### src/rtl/mc_ctl_pkg.sv
// Shared constants and state encoding for the multi-cycle MIPS32 main controller.
// MC_CTL_IMM_EN adds the addi/ori states.
package mc_ctl_pkg;

  localparam int unsigned OpcodeLen = 6;
  localparam int unsigned AluopLen  = 2;

  localparam logic [OpcodeLen-1:0] OP_RTYPE = 6'b000000;
  localparam logic [OpcodeLen-1:0] OP_LW    = 6'b100011;
  localparam logic [OpcodeLen-1:0] OP_SW    = 6'b101011;
  localparam logic [OpcodeLen-1:0] OP_BEQ   = 6'b000100;
  localparam logic [OpcodeLen-1:0] OP_J     = 6'b000010;
  localparam logic [OpcodeLen-1:0] OP_ADDI  = 6'b001000;
  localparam logic [OpcodeLen-1:0] OP_ORI   = 6'b001101;

  localparam logic [AluopLen-1:0] ALUOP_ADD   = 2'b00;
  localparam logic [AluopLen-1:0] ALUOP_SUB   = 2'b01;
  localparam logic [AluopLen-1:0] ALUOP_FUNCT = 2'b10;
  localparam logic [AluopLen-1:0] ALUOP_OR    = 2'b11;

  localparam logic [1:0] SRCB_REG     = 2'b00;
  localparam logic [1:0] SRCB_FOUR    = 2'b01;
  localparam logic [1:0] SRCB_IMM     = 2'b10;
  localparam logic [1:0] SRCB_IMM_SH2 = 2'b11;

  localparam logic [1:0] PCSRC_ALU    = 2'b00;
  localparam logic [1:0] PCSRC_ALUOUT = 2'b01;
  localparam logic [1:0] PCSRC_JUMP   = 2'b10;

  // Encodings are fixed so the optional states never shift the base ones.
  typedef enum logic [3:0] {
    StRst     = 4'd0,
    StFetch   = 4'd1,
    StDecode  = 4'd2,
    StMemAdr  = 4'd3,
    StMemRd   = 4'd4,
    StMemWb   = 4'd5,
    StMemWr   = 4'd6,
    StRtypeEx = 4'd7,
    StRtypeWb = 4'd8,
    StBranch  = 4'd9,
    StJump    = 4'd10,
    StErr     = 4'd11
`ifdef MC_CTL_IMM_EN
    ,
    StImmEx   = 4'd12,
    StImmWb   = 4'd13
`endif
  } state_e;

  function automatic logic is_mem_wait(state_e s);
    return (s == StFetch) || (s == StMemRd) || (s == StMemWr);
  endfunction

endpackage

### src/rtl/mc_ctl_wdog.sv
// Memory-access watchdog: counts unacknowledged wait cycles and flags expiry
// on the last allowed cycle. MEM_TIMEOUT = 0 disables it.
module mc_ctl_wdog #(
  parameter int unsigned MEM_TIMEOUT = 16
) (
  input  logic clk,
  input  logic rst_n,
  input  logic busy,
  input  logic ack,
  output logic expire
);

  localparam int unsigned CntW = (MEM_TIMEOUT > 1) ? $clog2(MEM_TIMEOUT) : 1;
  localparam int unsigned Lim  = (MEM_TIMEOUT == 0) ? 0 : MEM_TIMEOUT - 1;
  localparam bit          En   = (MEM_TIMEOUT != 0);

  logic [CntW-1:0] cnt_q;

  // Leaving a wait state always passes through a non-busy state or an ack,
  // so clearing on !busy || ack also covers "clear on state change".
  always_ff @(posedge clk or negedge rst_n) begin
    if (!rst_n) begin
      cnt_q <= '0;
    end else if (!busy || ack || expire) begin
      cnt_q <= '0;
    end else begin
      cnt_q <= cnt_q + CntW'(1);
    end
  end

  assign expire = En && busy && !ack && (cnt_q == CntW'(Lim));

endmodule

### src/rtl/mc_ctl.sv
// Multi-cycle MIPS32 main controller: fetch/decode/execute/mem/write-back FSM.
// Define MC_CTL_IMM_EN to support addi/ori via IMM_EX/IMM_WB.
module mc_ctl
  import mc_ctl_pkg::*;
#(
  parameter int unsigned MEM_TIMEOUT = 16,
  parameter int unsigned CNT_W       = 32
) (
  input  logic                 clk,
  input  logic                 rst_n,
  input  logic [OpcodeLen-1:0] OpCode,
  input  logic                 Zero,
  input  logic                 mem_ack,
  output logic                 PCWrite,
  output logic                 PCWriteCond,
  output logic                 IorD,
  output logic                 MemRd,
  output logic                 MemWr,
  output logic                 IRWrite,
  output logic                 MemtoReg,
  output logic                 RegDst,
  output logic                 RegWr,
  output logic                 ALUSrcA,
  output logic [1:0]           ALUSrcB,
  output logic [AluopLen-1:0]  ALUOp,
  output logic [1:0]           PCSource,
  output logic                 err,
  output logic [CNT_W-1:0]     instret
);

  state_e           state_q, state_d;
  logic             expire;
  logic             retire;
  logic [CNT_W-1:0] instret_q;

  // Zero is qualified by PCWriteCond in the datapath, not here.
  logic unused_zero;
  assign unused_zero = Zero;

  mc_ctl_wdog #(
    .MEM_TIMEOUT(MEM_TIMEOUT)
  ) u_wdog (
    .clk   (clk),
    .rst_n (rst_n),
    .busy  (is_mem_wait(state_q)),
    .ack   (mem_ack),
    .expire(expire)
  );

  always_ff @(posedge clk or negedge rst_n) begin
    if (!rst_n) begin
      state_q   <= StRst;
      instret_q <= '0;
    end else begin
      state_q <= state_d;
      if (retire) instret_q <= instret_q + CNT_W'(1);
    end
  end

`ifdef MC_CTL_IMM_EN
  logic imm_ori_q;
  always_ff @(posedge clk or negedge rst_n) begin
    if (!rst_n) begin
      imm_ori_q <= 1'b0;
    end else if (state_q == StDecode) begin
      imm_ori_q <= (OpCode == OP_ORI);
    end
  end
`endif

  always_comb begin
    state_d = state_q;
    unique case (state_q)
      StRst:     state_d = StFetch;
      StFetch: begin
        if (mem_ack)     state_d = StDecode;
        else if (expire) state_d = StErr;
      end
      StDecode: begin
        case (OpCode)
          OP_RTYPE:     state_d = StRtypeEx;
          OP_LW, OP_SW: state_d = StMemAdr;
          OP_BEQ:       state_d = StBranch;
          OP_J:         state_d = StJump;
`ifdef MC_CTL_IMM_EN
          OP_ADDI, OP_ORI: state_d = StImmEx;
`endif
          default:      state_d = StErr;
        endcase
      end
      StMemAdr:  state_d = (OpCode == OP_SW) ? StMemWr : StMemRd;
      StMemRd: begin
        if (mem_ack)     state_d = StMemWb;
        else if (expire) state_d = StErr;
      end
      StMemWb:   state_d = StFetch;
      StMemWr: begin
        if (mem_ack)     state_d = StFetch;
        else if (expire) state_d = StErr;
      end
      StRtypeEx: state_d = StRtypeWb;
      StRtypeWb: state_d = StFetch;
      StBranch:  state_d = StFetch;
      StJump:    state_d = StFetch;
`ifdef MC_CTL_IMM_EN
      StImmEx:   state_d = StImmWb;
      StImmWb:   state_d = StFetch;
`endif
      StErr:     state_d = StErr;
      default:   state_d = StErr;
    endcase
  end

  always_comb begin
    PCWrite     = 1'b0;
    PCWriteCond = 1'b0;
    IorD        = 1'b0;
    MemRd       = 1'b0;
    MemWr       = 1'b0;
    IRWrite     = 1'b0;
    MemtoReg    = 1'b0;
    RegDst      = 1'b0;
    RegWr       = 1'b0;
    ALUSrcA     = 1'b0;
    ALUSrcB     = SRCB_REG;
    ALUOp       = ALUOP_ADD;
    PCSource    = PCSRC_ALU;
    unique case (state_q)
      StFetch: begin
        MemRd   = 1'b1;
        ALUSrcB = SRCB_FOUR;
        IRWrite = mem_ack;
        PCWrite = mem_ack;
      end
      StDecode:  ALUSrcB = SRCB_IMM_SH2;
      StMemAdr: begin
        ALUSrcA = 1'b1;
        ALUSrcB = SRCB_IMM;
      end
      StMemRd: begin
        MemRd = 1'b1;
        IorD  = 1'b1;
      end
      StMemWb: begin
        RegWr    = 1'b1;
        MemtoReg = 1'b1;
      end
      StMemWr: begin
        MemWr = 1'b1;
        IorD  = 1'b1;
      end
      StRtypeEx: begin
        ALUSrcA = 1'b1;
        ALUOp   = ALUOP_FUNCT;
      end
      StRtypeWb: begin
        RegWr  = 1'b1;
        RegDst = 1'b1;
      end
      StBranch: begin
        ALUSrcA     = 1'b1;
        ALUOp       = ALUOP_SUB;
        PCWriteCond = 1'b1;
        PCSource    = PCSRC_ALUOUT;
      end
      StJump: begin
        PCWrite  = 1'b1;
        PCSource = PCSRC_JUMP;
      end
`ifdef MC_CTL_IMM_EN
      StImmEx: begin
        ALUSrcA = 1'b1;
        ALUSrcB = SRCB_IMM;
        ALUOp   = imm_ori_q ? ALUOP_OR : ALUOP_ADD;
      end
      StImmWb:   RegWr = 1'b1;
`endif
      default: ;
    endcase
  end

  always_comb begin
    retire = 1'b0;
    unique case (state_q)
      StMemWb, StRtypeWb, StBranch, StJump: retire = 1'b1;
      StMemWr:                               retire = mem_ack;
`ifdef MC_CTL_IMM_EN
      StImmWb:                               retire = 1'b1;
`endif
      default:                               retire = 1'b0;
    endcase
  end

  assign err     = (state_q == StErr);
  assign instret = instret_q;

endmodule
### config.mk
export PLATFORM = ihp-sg13g2
export DESIGN_NAME = mc_ctl
export DESIGN_NICKNAME = d
export VERILOG_FILES = /design/src/rtl/mc_ctl_pkg.sv /design/src/rtl/mc_ctl_wdog.sv /design/src/rtl/mc_ctl.sv
export SDC_FILE = /design/constraint.sdc
export NUM_CORES = 1
export LEC_CHECK = 0
export BUFFER_PORTS_ARGS = -buffer_cell sg13g2_buf_2
export CORE_MARGIN = 20
export CORE_UTILIZATION = 45
export CTS_CLUSTER_SIZE = 7
export DETAILED_ROUTE_END_ITERATION = 7
export PLACE_DENSITY = 0.7
export SYNTH_ARGS = -nofsm -noshare
export SYNTH_HDL_FRONTEND = slang
export SYNTH_SLANG_ARGS = --single-unit
### constraint.sdc
create_clock -name clk -period 2.61 [get_ports clk]
set_input_delay 0.261 -clock clk [delete_from_list [all_inputs] [get_ports clk]]
set_output_delay 0.261 -clock clk [all_outputs]
set_load 0.03 [all_outputs]
==> results_dict.tcl, run 1 <==
set metrics [dict create \
    ioPinCount 59 \
    syn_area_per_cell_um2 17.56 \
    port_buffers 57 \
    h-tree-depth 3 \
    initial_utilization_pct 47.44 \
    rsz0062_at_grt "false" \
    rows 23 \
    cp_top_family "simple AND/OR/NAND/NOR gates" \
    ys_types 24 \
    worst-endpoint-required_ns 2.72 \
    hold_ws_ns 0.2626 \
    dpl.hpwl_um 5129 \
    drtAntennaViolNets 0 \
    grtUsageTotal_pct 5.334 \
    power.share.clock_pct 13.4 \
    crit_path_start "instret[2]" \
    grt_pass1_vias 1655 \
    startpoint_type "register" \
    holdCritPathClass "in2async" \
    die_area_mm2 0.01721 \
    fmax_ghz 0.6437 \
    clk_latency_ns 0.23 \
    worstSetupPathType "reg2reg" \
    grt_max_degree 9 \
    cts_root_buf "buf_4" \
    n_antenna_cell 0 \
    fp.dieW_um 131.2 \
    crit_cells 5 \
    worstRegToRegCells 5 \
    vias 1566 \
    slowest_delay_ns 0.39 \
    fin_crit_sh_pct 59.52 \
    taps 0 \
    clk_pin_slew_ns 0.04 \
    synth_area_leaders "dfrbpq_1 (52%), xnor2_1 (10%), nand3_1 (4.1%), nand2_1 (4.1%), nor2_1 (3.7%)" \
    cp_max_fo 8 \
    vias_per_cell 5.573 \
    drc_errors 0 \
    timing.max_cap.violations 0 \
    r2r-start "instret[2]" \
    fin_crit_ns 1.554 \
    areaGrowthSynthToFinish_pct 16.68 \
    tritoncts "built" \
    finalPower_uw 1905 \
    intPower_uw 1308 \
    ctsResizeCount 0 \
    drtPass1Iterations 4 \
    synth-main-ff-cell "dfrbpq_1" \
    ys_seq_area_share_pct 52.38 \
    power_density_mw_per_mm2 436.3 \
    synth_cells 213 \
    arrival_ns 1.67 \
    crit_top_cell "nand4_1" \
    syn-num-nets 223 \
    crit_buf_inv 0 \
    final.fill_count 442 \
    vdd_drop_max_mv 2.947 \
    setup_viol 0 \
    grt_pass1_wl_um 10220 \
    ctsHoldBuffers 0 \
    register_area_mm2 0.001960 \
    combPwrFrac_pct 31.2 \
    antenna_found_initial 0 \
    gp_congestion 0.5324 \
    cts.sinks 40 \
    seqPwrFrac_pct 55.4 \
    core_mm2 0.007887 \
    overflow 0 \
    multiInputGateArea_mm2 0.001637 \
    p_sw_uw 595.8 \
    postCtsSetupRepairBufs 0 \
    wire_per_inst_um 23.05 \
    critPathSlowestCell "nor4_2" \
    fanout_violations 0 \
    hold_viol 0 \
    leakagePower_uw 0.2402 \
    worst_slew_pin_slew_ns 0.3834 \
    die_y_um 131.2 \
    setup_slack_ns 1.056 \
    reg2reg_to "instret[18]" \
    fin_worst_skew_ns 0.004380 \
    pre_cts_ws_ns 1.096 \
    syn_area_mm2 0.003741 \
    yosysTopAreaCell "dfrbpq_1" \
    wl_um 6478 \
    crit_path_cell_trace "and3_1 > nand4_1 > nor4_2 > nand4_1 > xnor2_1" \
    end_kind "register" \
    status "completed" \
    ys_seq_elements 40 \
    yosysTopAreaCellShare_pct 52.38 \
    endpoint "instret[18]" \
    finalSetupTns_ns 0 \
    ys_top_cells_by_count "dfrbpq_1 (40), xnor2_1 (27), nand2_1 (21)" \
    yosysMostFrequentCell "dfrbpq_1" \
    fin_nets 293 \
    yosysWarnings 1 \
    r2r_slack_ns 1.06 \
    drt_iter0_markers 100 \
    final-max-slew-violation-count 0 \
    sw_frac_of_total_pct 31.29 \
    drive_gt1_share_pct 24.20 \
    cts_made_buffers 9 \
    relSlewSlack_pct 84.71 \
    cts_buffer_depth 2 \
]
final cells by class:
cell class,count,share of cell area (%)
clock buffer,9,2.993
inverter,9,1.122
multi-input combinational,156,37.49
sequential,40,44.89
timing repair buffer,67,13.51
cells by family (layout without fill, tap and decap cells):
logic type,after synthesis,after routing,share of synthesized area [%]
AND/OR/NAND/NOR,104,104,25.66
flip-flops,40,40,52.38
XOR/XNOR,36,36,13.97
buffers and inverters,17,85,3.880
AO/OA/AOI/OAI,16,16,4.120
registers in the layout, indices dropped and copies added, names as in the netlist:
| name | count |
|---|---|
| instret | 32 |
| u_wdog.cnt_q | 4 |
| state_q | 4 |
how the worst min path moves through the flow:
stage                            endpoint  slack [ns]  depth (start not counted)
final                         instret[17]        0.26                          1
after global placement        instret[31]        0.27                          1
after CTS                     instret[17]        0.26                          1
after global routing          instret[15]        0.26                          1
after floorplan           u_wdog.cnt_q[0]        0.28                          1
after detailed placement      instret[31]        0.28                          1
worst register-to-register path, stage by stage, from the launching register on:
cell,delay [ns]
dfrbpq_1,0.28
and3_1,0.17
nand4_1,0.26
nor4_2,0.39
nand4_1,0.22
xnor2_1,0.13
through the flow:
stage               utilization, %  area [um^2]  std cells
detailed placement           53.69         4235        272
finish                       55.35         4365        281
CTS                          55.35         4365        281
global placement             53.69         4235        272
floorplan                        -         3741        213
global route                 55.35         4365        281
power by group through the flow:
stage / Clock (uW) / Sequential (uW) / Combinational (uW)
2_1_floorplan: 0 / 1110 / 382
3_3_place_gp: 0 / 1060 / 596
3_5_place_dp: 0 / 1070 / 600
4_1_cts: 262 / 1060 / 602
5_1_grt: 279 / 1070 / 651
6_report: 254 / 1060 / 595
cells in the final DEF, fill, tap and decap left out, drive strengths merged:
cell type | Yosys | final
a21oi | 5 | 5
a221oi | 1 | 1
a22oi | 2 | 2
and2 | 1 | 1
and3 | 4 | 4
and4 | 5 | 5
buf | 8 | 76
dfrbpq | 40 | 40
inv | 9 | 9
nand2 | 21 | 21
nand2b | 5 | 5
nand3 | 17 | 17
nand4 | 9 | 9
nor2 | 19 | 19
nor2b | 1 | 1
nor3 | 10 | 10
nor4 | 3 | 3
o21ai | 8 | 8
or2 | 8 | 8
or3 | 1 | 1
xnor2 | 27 | 27
xor2 | 9 | 9
layer usage:
metal,global-route usage [%],up-vias,wire [um]
Metal4,0,0,39
Metal1,-,890,-
Metal5,0,-,0
Metal3,8.189,10,2782
Metal2,13.86,666,3656
No activity file was read; power rests on OpenSTA's default activity.
==> run 2: changes to the inputs <==
- PLACE_DENSITY: 0.7 -> 0.73
- clock period: 2.61 -> 1.3 ns (I/O delays scaled with it)
==> run 2 against run 1 <==
Net effect:
- global-route usage is 0.28 points higher
- core utilization is 3.6 points higher
- sequential share of layout area is 2.1 points lower
- clock skew is 0.0016 ns higher
- largest cell class unchanged
==> results_dict.tcl, run 2 (synthesis gave the netlist of run 1 again) <==
set metrics [dict create \
    status "completed" \
    dpl.hpwl_um 5412 \
    fanout_violations 0 \
    n_antenna_cell 0 \
    rows 23 \
    vias 1701 \
    end_kind "register" \
    cts_root_buf "buf_4" \
    drtPass1Iterations 4 \
    grtUsageTotal_pct 5.614 \
    worst_slew_pin_slew_ns 0.2197 \
    die_area_mm2 0.01721 \
    hold_viol 0 \
    mostFrequentLayoutCells "buf_2 (65), buf_1 (31), xnor2_1 (27)" \
    wl_metal4_um 74 \
    wire_per_inst_um 21.93 \
    worst-endpoint-required_ns 1.41 \
    postLayoutCellArea_mm2 0.004647 \
    gp_congestion 0.4832 \
    final.fill_count 413 \
    fmax_ghz 0.8005 \
    power_density_mw_per_mm2 867.5 \
    relSlewSlack_pct 91.24 \
    routed-wl-metal3_um 2629 \
    grt_pass1_wl_um 10740 \
    worstSetupPathType "reg2reg" \
    setup_viol 0 \
    worstRegToRegCells 7 \
    cts.sinks 40 \
    fin_worst_skew_ns 0.005954 \
    leakagePower_uw 0.2295 \
    drt_iter0_markers 112 \
    fin_crit_ns 1.249 \
    stdcell_count 311 \
    vias_per_cell 5.469 \
    dp_cells 290 \
    final_common_cell "buf_2" \
    grt_max_degree 9 \
    ioPinCount 59 \
    clk_pin_slew_ns 0.04 \
    fin_nets 316 \
    die_y_um 131.2 \
    clk_latency_ns 0.23 \
    finalSetupTns_ns 0 \
    antenna_found_initial 0 \
    arrival_ns 1.36 \
    place_area_mm2 0.004394 \
    r2r_slack_ns 0.05 \
    holdCritPathClass "in2async" \
    wl_um 6821 \
    timing.max_cap.violations 0 \
    wl_metal2_um 4116 \
    drtAntennaViolNets 0 \
    largest_reg_flops 32 \
    drive_gt1_share_pct 30.87 \
    initial_utilization_pct 47.44 \
    cts_made_buffers 9 \
    rsz0062_at_grt "true" \
    fin_crit_sh_pct 96.09 \
    r2r-start "instret[6]" \
    grt_pass1_vias 1691 \
    hold_ws_ns 0.09690 \
    overflow 0 \
    cp_max_fo 7 \
    startpoint_type "register" \
    cts_buffer_depth 2 \
    h-tree-depth 3 \
    final-max-slew-violation-count 0 \
    final_util_pct 58.91 \
    taps 0 \
    port_buffers 57 \
    tritoncts "built" \
    fp.dieW_um 131.2 \
    vdd_drop_max_mv 7.476 \
    areaGrowthSynthToFinish_pct 24.20 \
    core_mm2 0.007887 \
    reg2reg_to "instret[23]" \
    drc_errors 0 \
]
==> run 2: cell types whose count changed in the layout (fill, tap and decap cells not counted) <==
cell	change
buf_1	+21
dfrbpq_1	-15
nand2_2	+1
nor2_1	-1
inv_1	-1
nand2b_1	-1
nand2b_2	+1
inv_2	+1
dfrbpq_2	+15
buf_2	+8
nor2_2	+1
nand2_1	-1
buf_4	+1
==> run 2: worst max-delay path: stages, from the launching register on <==
cell and delay [ns]:
dfrbpq_2 0.19, and4_1 0.18, nand4_1 0.10, buf_2 0.11
nor4_2 0.17, buf_2 0.15, nand4_1 0.12, xnor2_1 0.12
==> run 2: per-stage QoR <==
| stage | setup WS, ns | total power [uW] |
|---|---|---|
| 6_report | 0.05078 | 4031 |
| 2_1_floorplan | -0.02585 | 3023 |
| 4_1_cts | 0.01442 | 4028 |
| 3_3_place_gp | 0.02741 | 3411 |
| 3_5_place_dp | 0.004045 | 3432 |
| 5_1_grt | -0.03588 | 4246 |
==> run 2: how the worst max path moves through the flow <==
| stage | slack, ns | depth (start not counted) | from | to |
|---|---|---|---|---|
| 5_1_grt | -0.04 | 7 | instret[6] | instret[23] |
| 6_report | 0.05 | 7 | instret[6] | instret[23] |
| 3_3_place_gp | 0.03 | 7 | instret[7] | instret[31] |
| 3_5_place_dp | 0.004 | 7 | instret[7] | instret[31] |
| 4_1_cts | 0.01 | 7 | instret[7] | instret[31] |
| 2_1_floorplan | -0.03 | 5 | instret[7] | instret[31] |
==> run 2: area by class of cell <==
cell class	instances	area, um^2	share of cell area, %
clock buffer	16	181.4	3.905
inverter	9	50.80	1.093
multi-input combinational	156	1649	35.49
sequential	40	1987	42.76
timing repair buffer	90	778.4	16.75
==> run 2: where the power goes <==
| part | total [uW] | internal (uW) | switching, uW |
|---|---|---|---|
| Sequential | 2090 | 1970 | 117 |
| Clock | 593 | 314 | 279 |
| Combinational | 1350 | 492 | 860 |
| Total | 4030 | 2780 | 1260 |
==> run 2: what timing repair did <==
action                     CTS  global route
gates resized for setup      1            12
setup endpoints to repair    2            20
pin swaps                    0             8
setup buffers                1             4
hold buffers                 0             0
==> run 2: metal layers <==
layer | global-route usage [%] | share of wire, % | up-vias
Metal1 | - | - | 944
Metal2 | 15.79 | 60 | 729
Metal3 | 7.721 | 39 | 26
Metal4 | 0 | 1.1 | 2
Metal5 | 0 | 0 | -
